[src/rtl/sd_dac_pkg.sv]
// Shared constants and types for the sigma-delta DAC output stage.
// Holds the LFSR seed, its tap mask and the next-state helper.
package sd_dac_pkg;

  localparam logic [15:0] LFSR_SEED = 16'hACE1;
  // Feedback taps 16,14,13,11 (1-based), i.e. bits 15,13,12,10
  localparam logic [15:0] LFSR_TAPS = 16'hB400;

  typedef logic [15:0] sample_t;
  typedef logic [5:0]  dac_code_t;

  function automatic logic [15:0] lfsr_next(input logic [15:0] q);
    return {q[14:0], ^(q & LFSR_TAPS)};
  endfunction

endpackage

[src/rtl/sd_lfsr.sv]
// 16-bit Fibonacci LFSR used as the dither source of sigma_delta_dac.
// Advances every clk and restarts from LFSR_SEED on reset.
module sd_lfsr
  import sd_dac_pkg::*;
(
  input  logic        clk,
  input  logic        reset_n,
  output logic [15:0] q
);

  always_ff @(posedge clk or negedge reset_n) begin
    if (!reset_n) begin
      q <= LFSR_SEED;
    end else begin
      q <= lfsr_next(q);
    end
  end

endmodule

[src/rtl/sigma_delta_dac.sv]
// Sample-rate hold stage plus first-order error-feedback quantizer for a 6-bit R2R DAC.
// Define SD_DITHER_EN to add LFSR dither on the low residual bits.
module sigma_delta_dac
  import sd_dac_pkg::*;
#(
  parameter int IN_WIDTH    = 16,
  parameter int OUT_BITS    = 6,
  parameter int SAMPLE_DIV  = 50,
  parameter int DITHER_BITS = 4
) (
  input  logic                clk,
  input  logic                reset_n,
  input  logic [IN_WIDTH-1:0] sample_in,
  input  logic                sample_valid,
  output logic                sample_ready,
  input  logic                underrun_clr,
  output logic [OUT_BITS-1:0] dac_out,
  output logic                sample_tick,
  output logic                underrun
);

  localparam int RW    = IN_WIDTH - OUT_BITS;
  localparam int DIV_W = $clog2(SAMPLE_DIV);
  localparam logic [DIV_W-1:0] DIV_RELOAD = DIV_W'(SAMPLE_DIV - 1);

  logic [DIV_W-1:0]    div_cnt;
  logic [IN_WIDTH-1:0] pending, pending_d;
  logic                pending_full, pending_full_d;
  logic [IN_WIDTH-1:0] hold, hold_d;
  logic [RW-1:0]       err, err_d;
  logic [OUT_BITS-1:0] dac_d;
  logic                underrun_d;
  logic                tick, transfer;
  logic [IN_WIDTH:0]   sum;
  logic [DITHER_BITS-1:0] dither_lsbs;

`ifdef SD_DITHER_EN
  logic [15:0] lfsr_q;

  sd_lfsr u_lfsr (
    .clk     (clk),
    .reset_n (reset_n),
    .q       (lfsr_q)
  );

  assign dither_lsbs = lfsr_q[DITHER_BITS-1:0];
`else
  assign dither_lsbs = '0;
`endif

  // Handshake: a sample moves when sample_valid && sample_ready at a rising clk edge;
  // sample_ready is a registered !pending_full, so it is low in reset and the cycle after.
  always_comb begin
    transfer       = sample_valid && sample_ready;
    tick           = (div_cnt == '0);
    pending_d      = pending;
    pending_full_d = pending_full;
    hold_d         = hold;
    underrun_d     = underrun_clr ? 1'b0 : underrun;
    if (tick) begin
      if (pending_full) begin
        hold_d         = pending;
        pending_full_d = transfer;
        if (transfer) begin
          pending_d = sample_in;
        end
      end else if (transfer) begin
        hold_d = sample_in;
      end else begin
        underrun_d = 1'b1;
      end
    end else if (transfer) begin
      pending_d      = sample_in;
      pending_full_d = 1'b1;
    end
  end

  // Carry out of the sum would wrap the code to 0; clamp instead and keep the old error.
  always_comb begin
    sum = {1'b0, hold}
        + {{(OUT_BITS + 1){1'b0}}, err}
        + {{(IN_WIDTH + 1 - DITHER_BITS){1'b0}}, dither_lsbs};
    if (sum[IN_WIDTH]) begin
      dac_d = '1;
      err_d = err;
    end else begin
      dac_d = sum[IN_WIDTH-1:RW];
      err_d = sum[RW-1:0];
    end
  end

  always_ff @(posedge clk or negedge reset_n) begin
    if (!reset_n) begin
      div_cnt      <= DIV_RELOAD;
      pending      <= '0;
      pending_full <= 1'b0;
      sample_ready <= 1'b0;
      hold         <= '0;
      err          <= '0;
      dac_out      <= '0;
      sample_tick  <= 1'b0;
      underrun     <= 1'b0;
    end else begin
      div_cnt      <= tick ? DIV_RELOAD : div_cnt - 1'b1;
      pending      <= pending_d;
      pending_full <= pending_full_d;
      sample_ready <= !pending_full_d;
      hold         <= hold_d;
      err          <= err_d;
      dac_out      <= dac_d;
      sample_tick  <= tick;
      underrun     <= underrun_d;
    end
  end

endmodule

[config.mk]
export PLATFORM = asap7
export DESIGN_NAME = sigma_delta_dac
export DESIGN_NICKNAME = d
export VERILOG_FILES = /design/src/rtl/sd_dac_pkg.sv /design/src/rtl/sd_lfsr.sv /design/src/rtl/sigma_delta_dac.sv
export SDC_FILE = /design/constraint.sdc
export NUM_CORES = 1
export LEC_CHECK = 0
export BUFFER_PORTS_ARGS = -buffer_cell BUFx2_ASAP7_75t_R
export CAP_MARGIN = 20
export CORE_ASPECT_RATIO = 0.7
export CORE_MARGIN = 3
export CORE_UTILIZATION = 45
export CORNER = TC
export DETAILED_ROUTE_END_ITERATION = 10
export PLACE_DENSITY_LB_ADDON = 0.3
export SETUP_SLACK_MARGIN = 10.0
export SLEW_MARGIN = 20
export SYNTH_ARGS = -nofsm -noshare
export SYNTH_HDL_FRONTEND = slang
export SYNTH_SLANG_ARGS = --single-unit
[constraint.sdc]
# times in ps, capacitances in fF
create_clock -name clk -period 410 [get_ports clk]
set_input_delay 41 -clock clk [delete_from_list [all_inputs] [get_ports clk]]
set_output_delay 41 -clock clk [all_outputs]
set_load 3 [all_outputs]
==> Yosys cells after proc, flatten, opt, wreduce, memory -nomap -nowiden <==
Cells that the tools add are included.
{ "totals": {"elab_cells": 31, "output_inout_bits": 9, "inputBits": 20, "register_bits": 58} }
{ "classes": {"n_addsub": 2, "muxes": 14, "n_eq_ne": 1, "reduce_logical": 5} }
{ "ops": {"columns": ["op", "n"], "rows": [
  ["16-bit 2-to-1 mux", 5],
  ["16-bit by 10-bit adder with 17-bit output", 1],
  ["6-bit 2-to-1 mux", 2],
  ["1-bit 2-to-1 mux", 7],
  ["6-bit logical NOT", 1],
  ["6-bit by 1-bit subtractor with 6-bit output (second input constant)", 1],
  ["2-bit != test (second input constant)", 1],
  ["2-bit AND reduction", 1],
  ["2-bit nonzero test", 1],
  ["1-bit logical AND", 1],
  ["1-bit logical NOT", 1]
]} }

==> Longest topological paths before layout <==
Gate-level depths: netlist of the first run.
{ "logic_depth": {"ltp_word": 4, "mapped_depth": 9, "depth_no_buf": 8} }

==> Worst setup path after synthesis of the first run <==
Ideal clock, no wire load.
{ "synth_path": {"path_kind": "flip-flop to flip-flop", "start": "register hold[0]", "end": "register err[8]", "arrival_ps": 322.1, "path_slack_ps": 60.0, "period_less_slack_ps": 350.0, "stages_incl_launch_ff": 10, "cell_sequence": "DFFASRHQNx1 -> NOR2x1 -> FAx1 -> MAJx2 -> OA211x2 -> OR4x1 -> AO211x2 -> BUFx12f -> OA21x2 -> XNOR2x1"} }
{ "synth_via": {"elab_chain_len": 1} }
{ "synth_lines": {"columns": ["element", "line_no", "source"], "rows": [
  ["start, declared", "sigma_delta_dac.sv:29", "logic [IN_WIDTH-1:0] hold, hold_d;"],
  ["start signal, assigned", "sigma_delta_dac.sv:108", "hold <= hold_d;"],
  ["16-bit by 10-bit adder with 17-bit output", "sigma_delta_dac.sv:81", "+ {{(OUT_BITS + 1){1'b0}}, err}"],
  ["end signal, assigned", "sigma_delta_dac.sv:109", "err <= err_d;"],
  ["end, declared", "sigma_delta_dac.sv:30", "logic [RW-1:0] err, err_d;"]
]} }
No other way between the ends.
A chain may end at the register's enable or synchronous reset.

==> Final worst setup path of the first run <==
{ "layout_path": {"start": "register hold[0]", "end": "register err[7]"} }
Same word-level chain as after synthesis.

==> results of run 1 <==
-- worst max path at each step --
stage	depth (start not counted)	slack [ps]	end	from
finish	8	37	err[7]	hold[0]
global route	8	28	err[7]	hold[0]
CTS	8	36	err[7]	hold[0]
detailed placement	8	39	err[3]	hold[0]
global placement	8	45	err[3]	hold[0]
floorplan	9	60	err[8]	hold[0]
-- repair_timing --
| action | 4_1_cts | 5_1_grt |
|---|---|---|
| gates resized for setup | 0 | 0 |
| hold buffers | 0 | 17 |
| setup buffers | 0 | 0 |
| hold endpoints to repair | 0 | 17 |
-- area by class of cell --
cell class	instances	share of cell area, %
repair buffers	49	6.39
inverters	23	1.80
multi-input cells	213	43.0
flip-flops and latches	58	38.7
well taps	62	3.18
clock buffers	13	2.49
tie cells	58	4.47
-- power groups by stage --
stage / registers [mW] / logic, mW / clock network (mW)
final: 0.254 / 0.310 / 0.116
after CTS: 0.255 / 0.309 / 0.119
after global placement: 0.258 / 0.305 / 0
after global routing: 0.258 / 0.326 / 0.124
after floorplan: 0.239 / 0.300 / 0
after detailed placement: 0.258 / 0.308 / 0
-- cells by family (layout without fill, tap and decap cells) --
kind of cell	count (synthesis)	in the layout	synth area share [%]
AO/OA/AOI/OAI	87	87	20.9
XOR/XNOR	27	27	8.92
adder cells (fa/ha/maj)	4	4	1.21
buffers and inverters	45	85	6.27
flip-flops	58	58	44.4
other	1	58	0.0883
AND/OR/NAND/NOR	95	95	18.2
-- placed cells by master (no fill, tap or decap), types with 3 or more instances in the layout --
master	n
OR3x1_ASAP7_75t_R	9
AND2x4_ASAP7_75t_R	4
BUFx2_ASAP7_75t_R	47
INVx1_ASAP7_75t_R	22
BUFx3_ASAP7_75t_R	4
AND2x2_ASAP7_75t_R	6
DFFASRHQNx1_ASAP7_75t_R	58
AOI211x1_ASAP7_75t_R	4
OR2x2_ASAP7_75t_R	3
XNOR2x1_ASAP7_75t_R	6
NOR2x1_ASAP7_75t_R	26
TIEHIx1_ASAP7_75t_R	58
AND3x1_ASAP7_75t_R	4
XNOR2x2_ASAP7_75t_R	9
BUFx4_ASAP7_75t_R	9
OA211x2_ASAP7_75t_R	19
AO211x2_ASAP7_75t_R	3
XOR2x2_ASAP7_75t_R	12
NAND3x1_ASAP7_75t_R	3
NAND2x1_ASAP7_75t_R	31
AO21x1_ASAP7_75t_R	21
OA21x2_ASAP7_75t_R	9
AOI21x1_ASAP7_75t_R	22
MAJx2_ASAP7_75t_R	3
AND4x1_ASAP7_75t_R	3
-- flip-flops by register name (all words and copies together) (netlist names) --
signal,cells
hold,16
pending_full,1
pending,16
sample_tick,1
div_cnt,6
err,10
dac_out,6
underrun,1
sample_ready,1
-- routing by layer --
layer,part of all wire [%],GRT usage [%]
M2,40,8.45
M6,0,0
M5,4.2,1.02
M7,0,0
M3,46,7.21
M4,9.7,2.44
-- per-stage QoR --
stage               std cells  power (mW)  setup slack [ps]  utilization [%]
floorplan                 374       0.539              60.0                -
global placement          446       0.562              45.0             51.9
detailed placement        446       0.567              38.6             51.9
CTS                       459       0.682              35.9             53.2
global route              476       0.709              28.1             54.4
finish                    476       0.680              37.1             54.4
-- worst max-delay path: cells and delay by family, from the launching register on --
| kind | cells | cell delay (ps) |
|---|---|---|
| compound gates | 2 | 82 |
| simple gates | 3 | 96 |
| xor+xnor | 1 | 28 |
| flops | 1 | 76 |
| fa+ha+maj | 2 | 73 |
==> insert_results.sql, run 1 <==
INSERT INTO impl_metrics (metric_group, metric, value, unit) VALUES
('pwr', 'power_density', '12000', 'nW/um2'),
('yosys', 'ys_seq_elements', '58', ''),
('critical_path', 'rr_startpoint', 'hold[0]', ''),
('critical_path', 'cpPeakStageDelay', '76', 'ps'),
('clock_tree', 'worst_skew_pair.late_latency', '61', 'ps'),
('flow_run', 'cap_viol_max_count', '0', ''),
('routing', 'route.final.wire_length', '857', 'um'),
('sta', 'fmaxAchievable', '2.68', 'GHz'),
('sta', 'hold_viol_final', '0', ''),
('layout', 'syn2layout_area_growth', '14.7', '%'),
('floorplan', 'placement_rows', '31', ''),
('min_path', 'worstHoldPathType', 'input port to async pin', ''),
('layout', 'num-fill-cells', '527', ''),
('yosys', 'synth.yosys.warnings', '1', ''),
('routing', 'drt-pass1-iter-count', '4', ''),
('routing', 'drtIter0Drc', '63', ''),
('place', 'dpl.hpwl', '644', 'um'),
('critical_path', 'r2r_end', 'err[7]', ''),
('yosys', 'postSynthCellCount', '317', ''),
('clock_tree', 'max_root_sink_buffers', '2', ''),
('floorplan', 'die_h', '14.8', 'um'),
('layout', 'layout_net_count', '433', ''),
('sta', 'final_max_slew_viol_count', '0', ''),
('floorplan', 'die_area', '274', 'um2'),
('grt', 'pin_count_of_the_biggest_net_entering_global_routing', '44', ''),
('sta', 'max-slew-margin-rel', '33.3', '%'),
('pwr', 'combinationalPowerShare', '45.5', '%'),
('critical_path', 'critical_path_peak_fanout', '12', ''),
('pwr', 'power_leakage', '37.2', 'nW'),
('layout', 'register_area', '22.0', 'um2'),
('pwr', 'share_clk_of_total_power', '17.1', '%'),
('pwr', 'cell_internal_pwr', '0.438', 'mW'),
('run_status', 'run_status', 'finished, final reports clean', ''),
('routing', 'antenna_violating_nets_post_route', '0', ''),
('yosys', 'postSynthAreaPerCell', '0.156', 'um2'),
('critical_path', 'reg2reg_depth', '8', ''),
('yosys', 'seq_area_frac_synth', '44.4', '%'),
('pwr', 'seqPwrFrac', '37.4', '%'),
('layout', 'post_route_cells_drive_above_1_share', '32.6', '%'),
('layout', 'stdcell_area', '56.8', 'um2'),
('yosys', 'synth.lib_cells_used.distinct', '40', ''),
('yosys', 'asyncSetResetFlopFracSynth', '100', '%'),
('sta', 'timing.final.crit_share', '91.0', '%'),
('clock_tree', 'h_tree_depth_reported_by_cts', '3', ''),
('floorplan', 'dieWidth', '18.5', 'um'),
('sta', 'finalSetupViolations', '0', ''),
('routing', 'via_per_inst', '6.55', ''),
('routing', 'routed-wl-m4', '83', 'um'),
('sta', 'final_critical_period', '373', 'ps'),
('pwr', 'netSwitchingPower', '0.242', 'mW'),
('grt', 'total_overflow_reported_by_the_global_router', '0', ''),
('yosys', 'yosys_most_used_dff', 'DFFASRHQNx1_ASAP7_75t_R', ''),
('grt', 'globalRouteTotalUtil', '3.91', '%'),
('critical_path', 'critical_path.startpoint_type', 'flip-flop', ''),
('floorplan', 'start_util', '47.5', '%'),
('routing', 'dr_total_vias', '3116', ''),
('clock_tree', 'tritoncts_num_sinks', '58', ''),
('grt', 'first_global_vias', '2890', ''),
('routing', 'm3_wirelength', '395', 'um'),
('place', 'place.port_buffers', '28', ''),
('clock_tree', 'cts.clk_slew.worst_paths', '18', 'ps'),
('sta', 'unrepaired_setup_endpoints_after_global_routing', 'false', ''),
('yosys', 'synth.largest_area_cell', 'DFFASRHQNx1_ASAP7_75t_R', ''),
('floorplan', 'io_pins', '29', ''),
('critical_path', 'setup.worst_path.class', 'flip-flop to flip-flop', ''),
('place', 'place_congestion', '0.522', ''),
('sta', 'tightestPinTransition', '213', 'ps'),
('clock_tree', 'tritoncts', 'built', ''),
('sta', 'fin_tns_setup', '0', 'ps'),
('yosys', 'synth_top_area_share', '44.4', '%'),
('clock_tree', 'cts-buffers-inserted', '9', '');
Note: power is estimated with default switching activity, not from simulation.
==> run 2, diff against run 1 <==
- MAX_ROUTING_LAYER: unset -> M5
- SETUP_SLACK_MARGIN: 10.0 -> 5.0
==> insert_results.sql, run 2 (synthesized netlist as in run 1, its figures left out) <==
INSERT INTO impl_metrics (metric_group, metric, value, unit) VALUES
('critical_path', 'crit_chain', 'NOR2x1, FAx1, MAJx2, OA211x2, OR4x1, AO211x2, AND3x1, XNOR2x2', ''),
('grt', 'globalRouteTotalUtil', '5.08', '%'),
('clock_tree', 'ctsRootBufferMaster', 'BUFx4_ASAP7_75t_R', ''),
('critical_path', 'critical_path_peak_fanout', '12', ''),
('layout', 'syn2layout_area_growth', '15.4', '%'),
('floorplan', 'start_util', '47.5', '%'),
('grt', 'total_overflow_reported_by_the_global_router', '0', ''),
('min_path', 'worstHoldPathType', 'input port to async pin', ''),
('sta', 'tightestPinTransition', '210', 'ps'),
('layout', 'antenna_cells_inserted', '0', ''),
('sta', 'finalSetupViolations', '0', ''),
('grt', 'first_global_vias', '2934', ''),
('critical_path', 'arrival_time_at_the_worst_endpoint', '417', 'ps'),
('clock_tree', 'tritoncts', 'built', ''),
('sta', 'skew', '3.38', 'ps'),
('sta', 'final_critical_period', '373', 'ps'),
('place', 'dpl.hpwl', '644', 'um'),
('floorplan', 'dieWidth', '18.5', 'um'),
('grt', 'pin_count_of_the_biggest_net_entering_global_routing', '44', ''),
('place', 'place_congestion', '0.566', ''),
('routing', 'route.final.wire_length', '854', 'um'),
('pwr', 'power', '0.701', 'mW'),
('layout', 'layout_net_count', '433', ''),
('layout', 'layout.core_utilization', '54.8', '%'),
('critical_path', 'register_to_register_setup_slack', '37', 'ps'),
('pwr', 'ir_drop', '3.09', 'mV'),
('clock_tree', 'cts-buffers-inserted', '9', ''),
('clock_tree', 'worst_skew_pair.late_latency', '61', 'ps'),
('routing', 'post-route-drc-count', '0', ''),
('place', 'place.port_buffers', '28', ''),
('layout', 'post_route_cells_drive_above_1_share', '32.9', '%'),
('sta', 'final_max_slew_viol_count', '0', ''),
('critical_path', 'setup.worst_path.class', 'flip-flop to flip-flop', ''),
('clock_tree', 'number_of_resized_instances_in_the_post_cts_repair_step', '0', ''),
('sta', 'timing.final.crit_share', '91.0', '%'),
('routing', 'post_drt_wl_per_cell', '1.79', 'um'),
('routing', 'via_per_inst', '6.48', ''),
('clock_tree', 'max_root_sink_buffers', '2', ''),
('floorplan', 'die_h', '14.8', 'um'),
('run_status', 'run_status', 'finished, final reports clean', ''),
('critical_path', 'critPathCaptureType', 'flip-flop', ''),
('critical_path', 'cpPeakStageDelay', '77', 'ps'),
('floorplan', 'die_area', '274', 'um2'),
('routing', 'drt-pass1-iter-count', '4', ''),
('pwr', 'share_clk_of_total_power', '19.5', '%'),
('sta', 'fmaxAchievable', '2.68', 'GHz'),
('pwr', 'power_density', '12300', 'nW/um2'),
('sta', 'unrepaired_setup_endpoints_after_global_routing', 'false', ''),
('pwr', 'netSwitchingPower', '0.247', 'mW'),
('pwr', 'power.share.switching', '35.2', '%'),
('pwr', 'power_leakage', '37.7', 'nW'),
('critical_path', 'timing.critical_path.required', '454', 'ps'),
('sta', 'hold_viol_final', '0', ''),
('routing', 'antenna_violating_nets_post_route', '0', ''),
('routing', 'dr_total_vias', '3099', ''),
('pwr', 'combinationalPowerShare', '44.2', '%'),
('layout', 'most_frequent_cells_in_the_layout', 'DFFASRHQNx1_ASAP7_75t_R (58), TIEHIx1_ASAP7_75t_R (58), BUFx2_ASAP7_75t_R (46)', ''),
('sta', 'max-slew-margin-rel', '34.3', '%'),
('clock_tree', 'h_tree_depth_reported_by_cts', '3', ''),
('floorplan', 'placement_rows', '31', ''),
('routing', 'drtIter0Drc', '90', ''),
('sta', 'fin_tns_setup', '0', 'ps'),
('grt', 'grt_first_pass_wirelength', '1390', 'um'),
('clock_tree', 'cts.clk_slew.worst_paths', '20', 'ps'),
('flow_run', 'cap_viol_max_count', '0', ''),
('critical_path', 'critical_path.startpoint_type', 'flip-flop', ''),
('clock_tree', 'tritoncts_num_sinks', '58', ''),
('layout', 'largestRegisters', 'hold (16), pending (16), err (10)', ''),
('floorplan', 'io_pins', '29', ''),
('pwr', 'cell_internal_pwr', '0.455', 'mW'),
('critical_path', 'cpMaxStageDelayCell', 'DFFASRHQNx1_ASAP7_75t_R', ''),
('floorplan', 'fp.coreArea', '104', 'um2'),
('pwr', 'seqPwrFrac', '36.3', '%');
run 2: repair_timing:
action,4_1_cts,5_1_grt
hold buffers,15,2
setup buffers,0,0
endpoints found under the setup margin,0,0
endpoints found under the hold margin,15,2
run 2: path summary, 6_finish.rpt:
check | startpoint | endpoint | cells after the start
min in group clk | underrun_clr | underrun | 4
setup reg to reg | hold[0] | err[7] | 8
max in group asynchronous | reset_n | err[2] | 2
setup / recovery | hold[0] | err[7] | 8
hold reg to reg | div_cnt[0] | div_cnt[0] | 0
hold / removal | reset_n | pending[13] | 1
run 2: area by class of cell:
class	instances	area, um2
Inverter	23	1.02
Clock buffer	14	1.72
Tie cell	58	2.54
Clock inverter	1	0.0729
Multi-Input combinational cell	213	24.4
Fill cell	543	47.2
Timing Repair Buffer	49	3.63
Sequential cell	58	22.0
Tap cell	62	1.81
run 2: power by group through the flow:
stage / logic [mW] / clock network, mW / registers (mW)
after floorplan: 0.300 / 0 / 0.239
after global placement: 0.305 / 0 / 0.258
after detailed placement: 0.308 / 0 / 0.259
after CTS: 0.311 / 0.139 / 0.255
after global routing: 0.326 / 0.144 / 0.258
final: 0.310 / 0.137 / 0.254
run 2: metal layers:
| layer | routed length (um) | vias up | global-route usage, % |
|---|---|---|---|
| M7 | 0 | - | - |
| M6 | 0 | 0 | - |
| M5 | 41 | 0 | 1.47 |
| M4 | 74 | 25 | 1.93 |
| M3 | 394 | 124 | 7.20 |
| M2 | 345 | 1761 | 8.51 |
| M1 | - | 1189 | - |
run 2: through the flow:
step	area (um2)	worst slack, ps	hold slack (ps)	cells
6_report	57.2	37.1	6.24	478
5_1_grt	57.2	28.2	8.40	478
4_1_cts	57.0	35.8	0.108	476
3_5_place_dp	54.2	38.5	60.3	446
3_3_place_gp	54.2	44.9	60.0	446
2_1_floorplan	52.0	60.0	14.3	374
run 2: critical path, delay by kind of cell (launching register included):
family | cells | cell delay [ps]
fa+ha+maj | 2 | 73
xor+xnor | 1 | 28
flops | 1 | 77
simple gates | 3 | 96
compound gates | 2 | 82
==> run 3, diff against run 2 <==
--- a/config.mk
+++ b/config.mk
@@ -9,5 +9,5 @@
 export CAP_MARGIN = 20
 export CORE_ASPECT_RATIO = 0.7
-export CORE_MARGIN = 3
+export CORE_MARGIN = 2.5
 export CORE_UTILIZATION = 45
 export CORNER = TC
==> constraint.sdc (replaced) <==
# times in ps, capacitances in fF
create_clock -name clk -period 410 [get_ports clk]
set_input_delay 82 -clock clk [delete_from_list [all_inputs] [get_ports clk]]
set_output_delay 82 -clock clk [all_outputs]
set_load 3 [all_outputs]
==> insert_results.sql, run 3 (synthesized netlist as in run 1, its figures left out) <==
INSERT INTO impl_metrics (metric_group, metric, value, unit) VALUES
('clock_tree', 'cts.clk_slew.worst_paths', '20', 'ps'),
('clock_tree', 'ctsRootBufferMaster', 'BUFx4_ASAP7_75t_R', ''),
('critical_path', 'register_to_register_setup_slack', '37', 'ps'),
('sta', 'timing.final.crit_share', '91.0', '%'),
('critical_path', 'setup.worst_path.class', 'flip-flop to flip-flop', ''),
('sta', 'max-slew-margin-rel', '35.7', '%'),
('critical_path', 'critPathTopFamily', 'simple AND/OR/NAND/NOR gates', ''),
('critical_path', 'timing.critical_path.required', '454', 'ps'),
('grt', 'first_global_vias', '2807', ''),
('sta', 'hold_viol_final', '0', ''),
('place', 'placed_cells_incl_taps', '446', ''),
('layout', 'layout_net_count', '416', ''),
('layout', 'syn2layout_area_growth', '12.8', '%'),
('layout', 'largestRegisters', 'hold (16), pending (16), err (10)', ''),
('critical_path', 'critical_path.startpoint_type', 'flip-flop', ''),
('critical_path', 'crit_start', 'hold[0]', ''),
('grt', 'total_overflow_reported_by_the_global_router', '0', ''),
('critical_path', 'reg2reg_depth', '8', ''),
('sta', 'whs', '40.9', 'ps'),
('sta', 'skew', '4.33', 'ps'),
('layout', 'antenna_cells_inserted', '0', ''),
('critical_path', 'critical_path_peak_fanout', '12', ''),
('clock_tree', 'max_root_sink_buffers', '2', ''),
('clock_tree', 'worst_skew_pair.late_latency', '62', 'ps'),
('sta', 'tightestPinTransition', '206', 'ps'),
('critical_path', 'cpMaxStageDelayCell', 'DFFASRHQNx1_ASAP7_75t_R', ''),
('place', 'place.port_buffers', '28', ''),
('run_status', 'run_status', 'finished, final reports clean', ''),
('place', 'place_congestion', '0.568', ''),
('critical_path', 'rr_startpoint', 'hold[0]', ''),
('min_path', 'holdCritStartpoint', 'underrun_clr', ''),
('flow_run', 'cap_viol_max_count', '0', ''),
('routing', 'route.final.wire_length', '831', 'um'),
('sta', 'finalSetupViolations', '0', ''),
('pwr', 'ir_drop', '3.04', 'mV'),
('floorplan', 'die_area', '242', 'um2'),
('routing', 'drtIter0Drc', '52', ''),
('routing', 'post-route-drc-count', '0', ''),
('clock_tree', 'tritoncts', 'built', ''),
('critical_path', 'arrival_time_at_the_worst_endpoint', '417', 'ps'),
('routing', 'antenna_violating_nets_post_route', '0', ''),
('grt', 'globalRouteTotalUtil', '5.66', '%'),
('routing', 'drt-pass1-iter-count', '2', ''),
('grt', 'grt_first_pass_wirelength', '1360', 'um'),
('layout', 'post_layout_nonfiller_instances', '461', ''),
('layout', 'num-fill-cells', '544', ''),
('clock_tree', 'ctsHoldBuffers', '0', ''),
('clock_tree', 'cts-buffers-inserted', '9', ''),
('grt', 'pin_count_of_the_biggest_net_entering_global_routing', '43', ''),
('min_path', 'worst_hold_path.endpoint', 'underrun', ''),
('critical_path', 'cpPeakStageDelay', '78', 'ps'),
('layout', 'post_route_cells_drive_above_1_share', '30.1', '%'),
('sta', 'final_critical_period', '373', 'ps'),
('floorplan', 'dieWidth', '17.5', 'um'),
('clock_tree', 'tritoncts_num_sinks', '58', ''),
('routing', 'dr_total_vias', '3014', ''),
('min_path', 'worstHoldPathType', 'input port to flip-flop', ''),
('critical_path', 'timing.critical_path.buf_inv', '0', ''),
('routing', 'post_drt_wl_per_cell', '1.80', 'um'),
('floorplan', 'placement_rows', '31', ''),
('sta', 'fmaxAchievable', '2.68', 'GHz'),
('clock_tree', 'h_tree_depth_reported_by_cts', '3', ''),
('sta', 'unrepaired_setup_endpoints_after_global_routing', 'false', ''),
('routing', 'via_per_inst', '6.54', ''),
('sta', 'fin_tns_setup', '0', 'ps'),
('critical_path', 'crit_chain', 'NOR2x1, FAx1, MAJx2, OA211x2, OR4x1, AO211x2, AND3x1, XNOR2x2', ''),
('pwr', 'power_density', '12400', 'nW/um2'),
('floorplan', 'io_pins', '29', ''),
('sta', 'final_max_slew_viol_count', '0', ''),
('layout', 'most_frequent_cells_in_the_layout', 'DFFASRHQNx1_ASAP7_75t_R (58), TIEHIx1_ASAP7_75t_R (58), NAND2x1_ASAP7_75t_R (31)', ''),
('clock_tree', 'post_cts.repair.setup_buffers', '0', ''),
('floorplan', 'start_util', '47.5', '%'),
('min_path', 'worstHoldPathCells', '3', ''),
('pwr', 'power_leakage', '36.5', 'nW'),
('floorplan', 'fp.coreArea', '104', 'um2'),
('critical_path', 'critPathCaptureType', 'flip-flop', ''),
('floorplan', 'die_h', '13.8', 'um'),
('critical_path', 'r2r_end', 'err[7]', ''),
('clock_tree', 'number_of_resized_instances_in_the_post_cts_repair_step', '0', ''),
('place', 'dpl.hpwl', '629', 'um'),
('layout', 'layout.core_utilization', '53.5', '%');
## run 3: cell count changes in the layout (fill, tap and decap cells not counted)
cell                before  now
BUFx2_ASAP7_75t_R       46   30
BUFx8_ASAP7_75t_R        3    1
BUFx10_ASAP7_75t_R       1    2
## run 3: worst register-to-register path, stage by stage (launching register included)
cell and delay [ps]:
DFFASRHQNx1_ASAP7_75t_R 78, NOR2x1_ASAP7_75t_R 23, FAx1_ASAP7_75t_R 31, MAJx2_ASAP7_75t_R 41, OA211x2_ASAP7_75t_R 35, OR4x1_ASAP7_75t_R 47, AO211x2_ASAP7_75t_R 47, AND3x1_ASAP7_75t_R 27
XNOR2x2_ASAP7_75t_R 28
## run 3: final cells by class
class / count / area (um2) / area share [%]
tap: 62 / 1.81 / 3.24
clock buffer: 14 / 1.65 / 2.95
sequential: 58 / 22.0 / 39.4
multi-input combinational: 213 / 24.4 / 43.7
timing repair buffer: 32 / 2.39 / 4.28
clock inverter: 1 / 0.0729 / 0.130
inverter: 23 / 1.02 / 1.83
tie: 58 / 2.54 / 4.54
## run 3: stage by stage
stage	power [mW]	cell area, um2	setup WS, ps
5_1_grt	0.721	55.9	25.5
3_5_place_dp	0.566	54.2	39.6
6_report	0.694	55.9	36.9
2_1_floorplan	0.539	52.0	60.0
3_3_place_gp	0.562	54.2	45.0
4_1_cts	0.698	55.9	36.0
## run 3: where the power goes
part,switching (mW),internal (mW)
logic,0.135,0.171
registers,0.0495,0.204
clock network,0.0596,0.0734
total,0.245,0.449
## run 3: routing by layer
metal  vias to the layer above  track usage [%]  wire (um)
M5                           0             1.40         31
M6                           0                -          0
M2                        1720             9.86        345
M1                        1154                -          -
M3                         110             7.81        379
M7                           -                -          0
M4                          30             2.30         74
## run 3: how the worst max path moves through the flow
stage | to | slack, ps | depth (start not counted)
floorplan | err[8] | 60 | 9
global placement | err[3] | 45 | 8
detailed placement | err[3] | 40 | 8
CTS | err[7] | 36 | 8
global route | err[7] | 26 | 8
finish | err[7] | 37 | 8
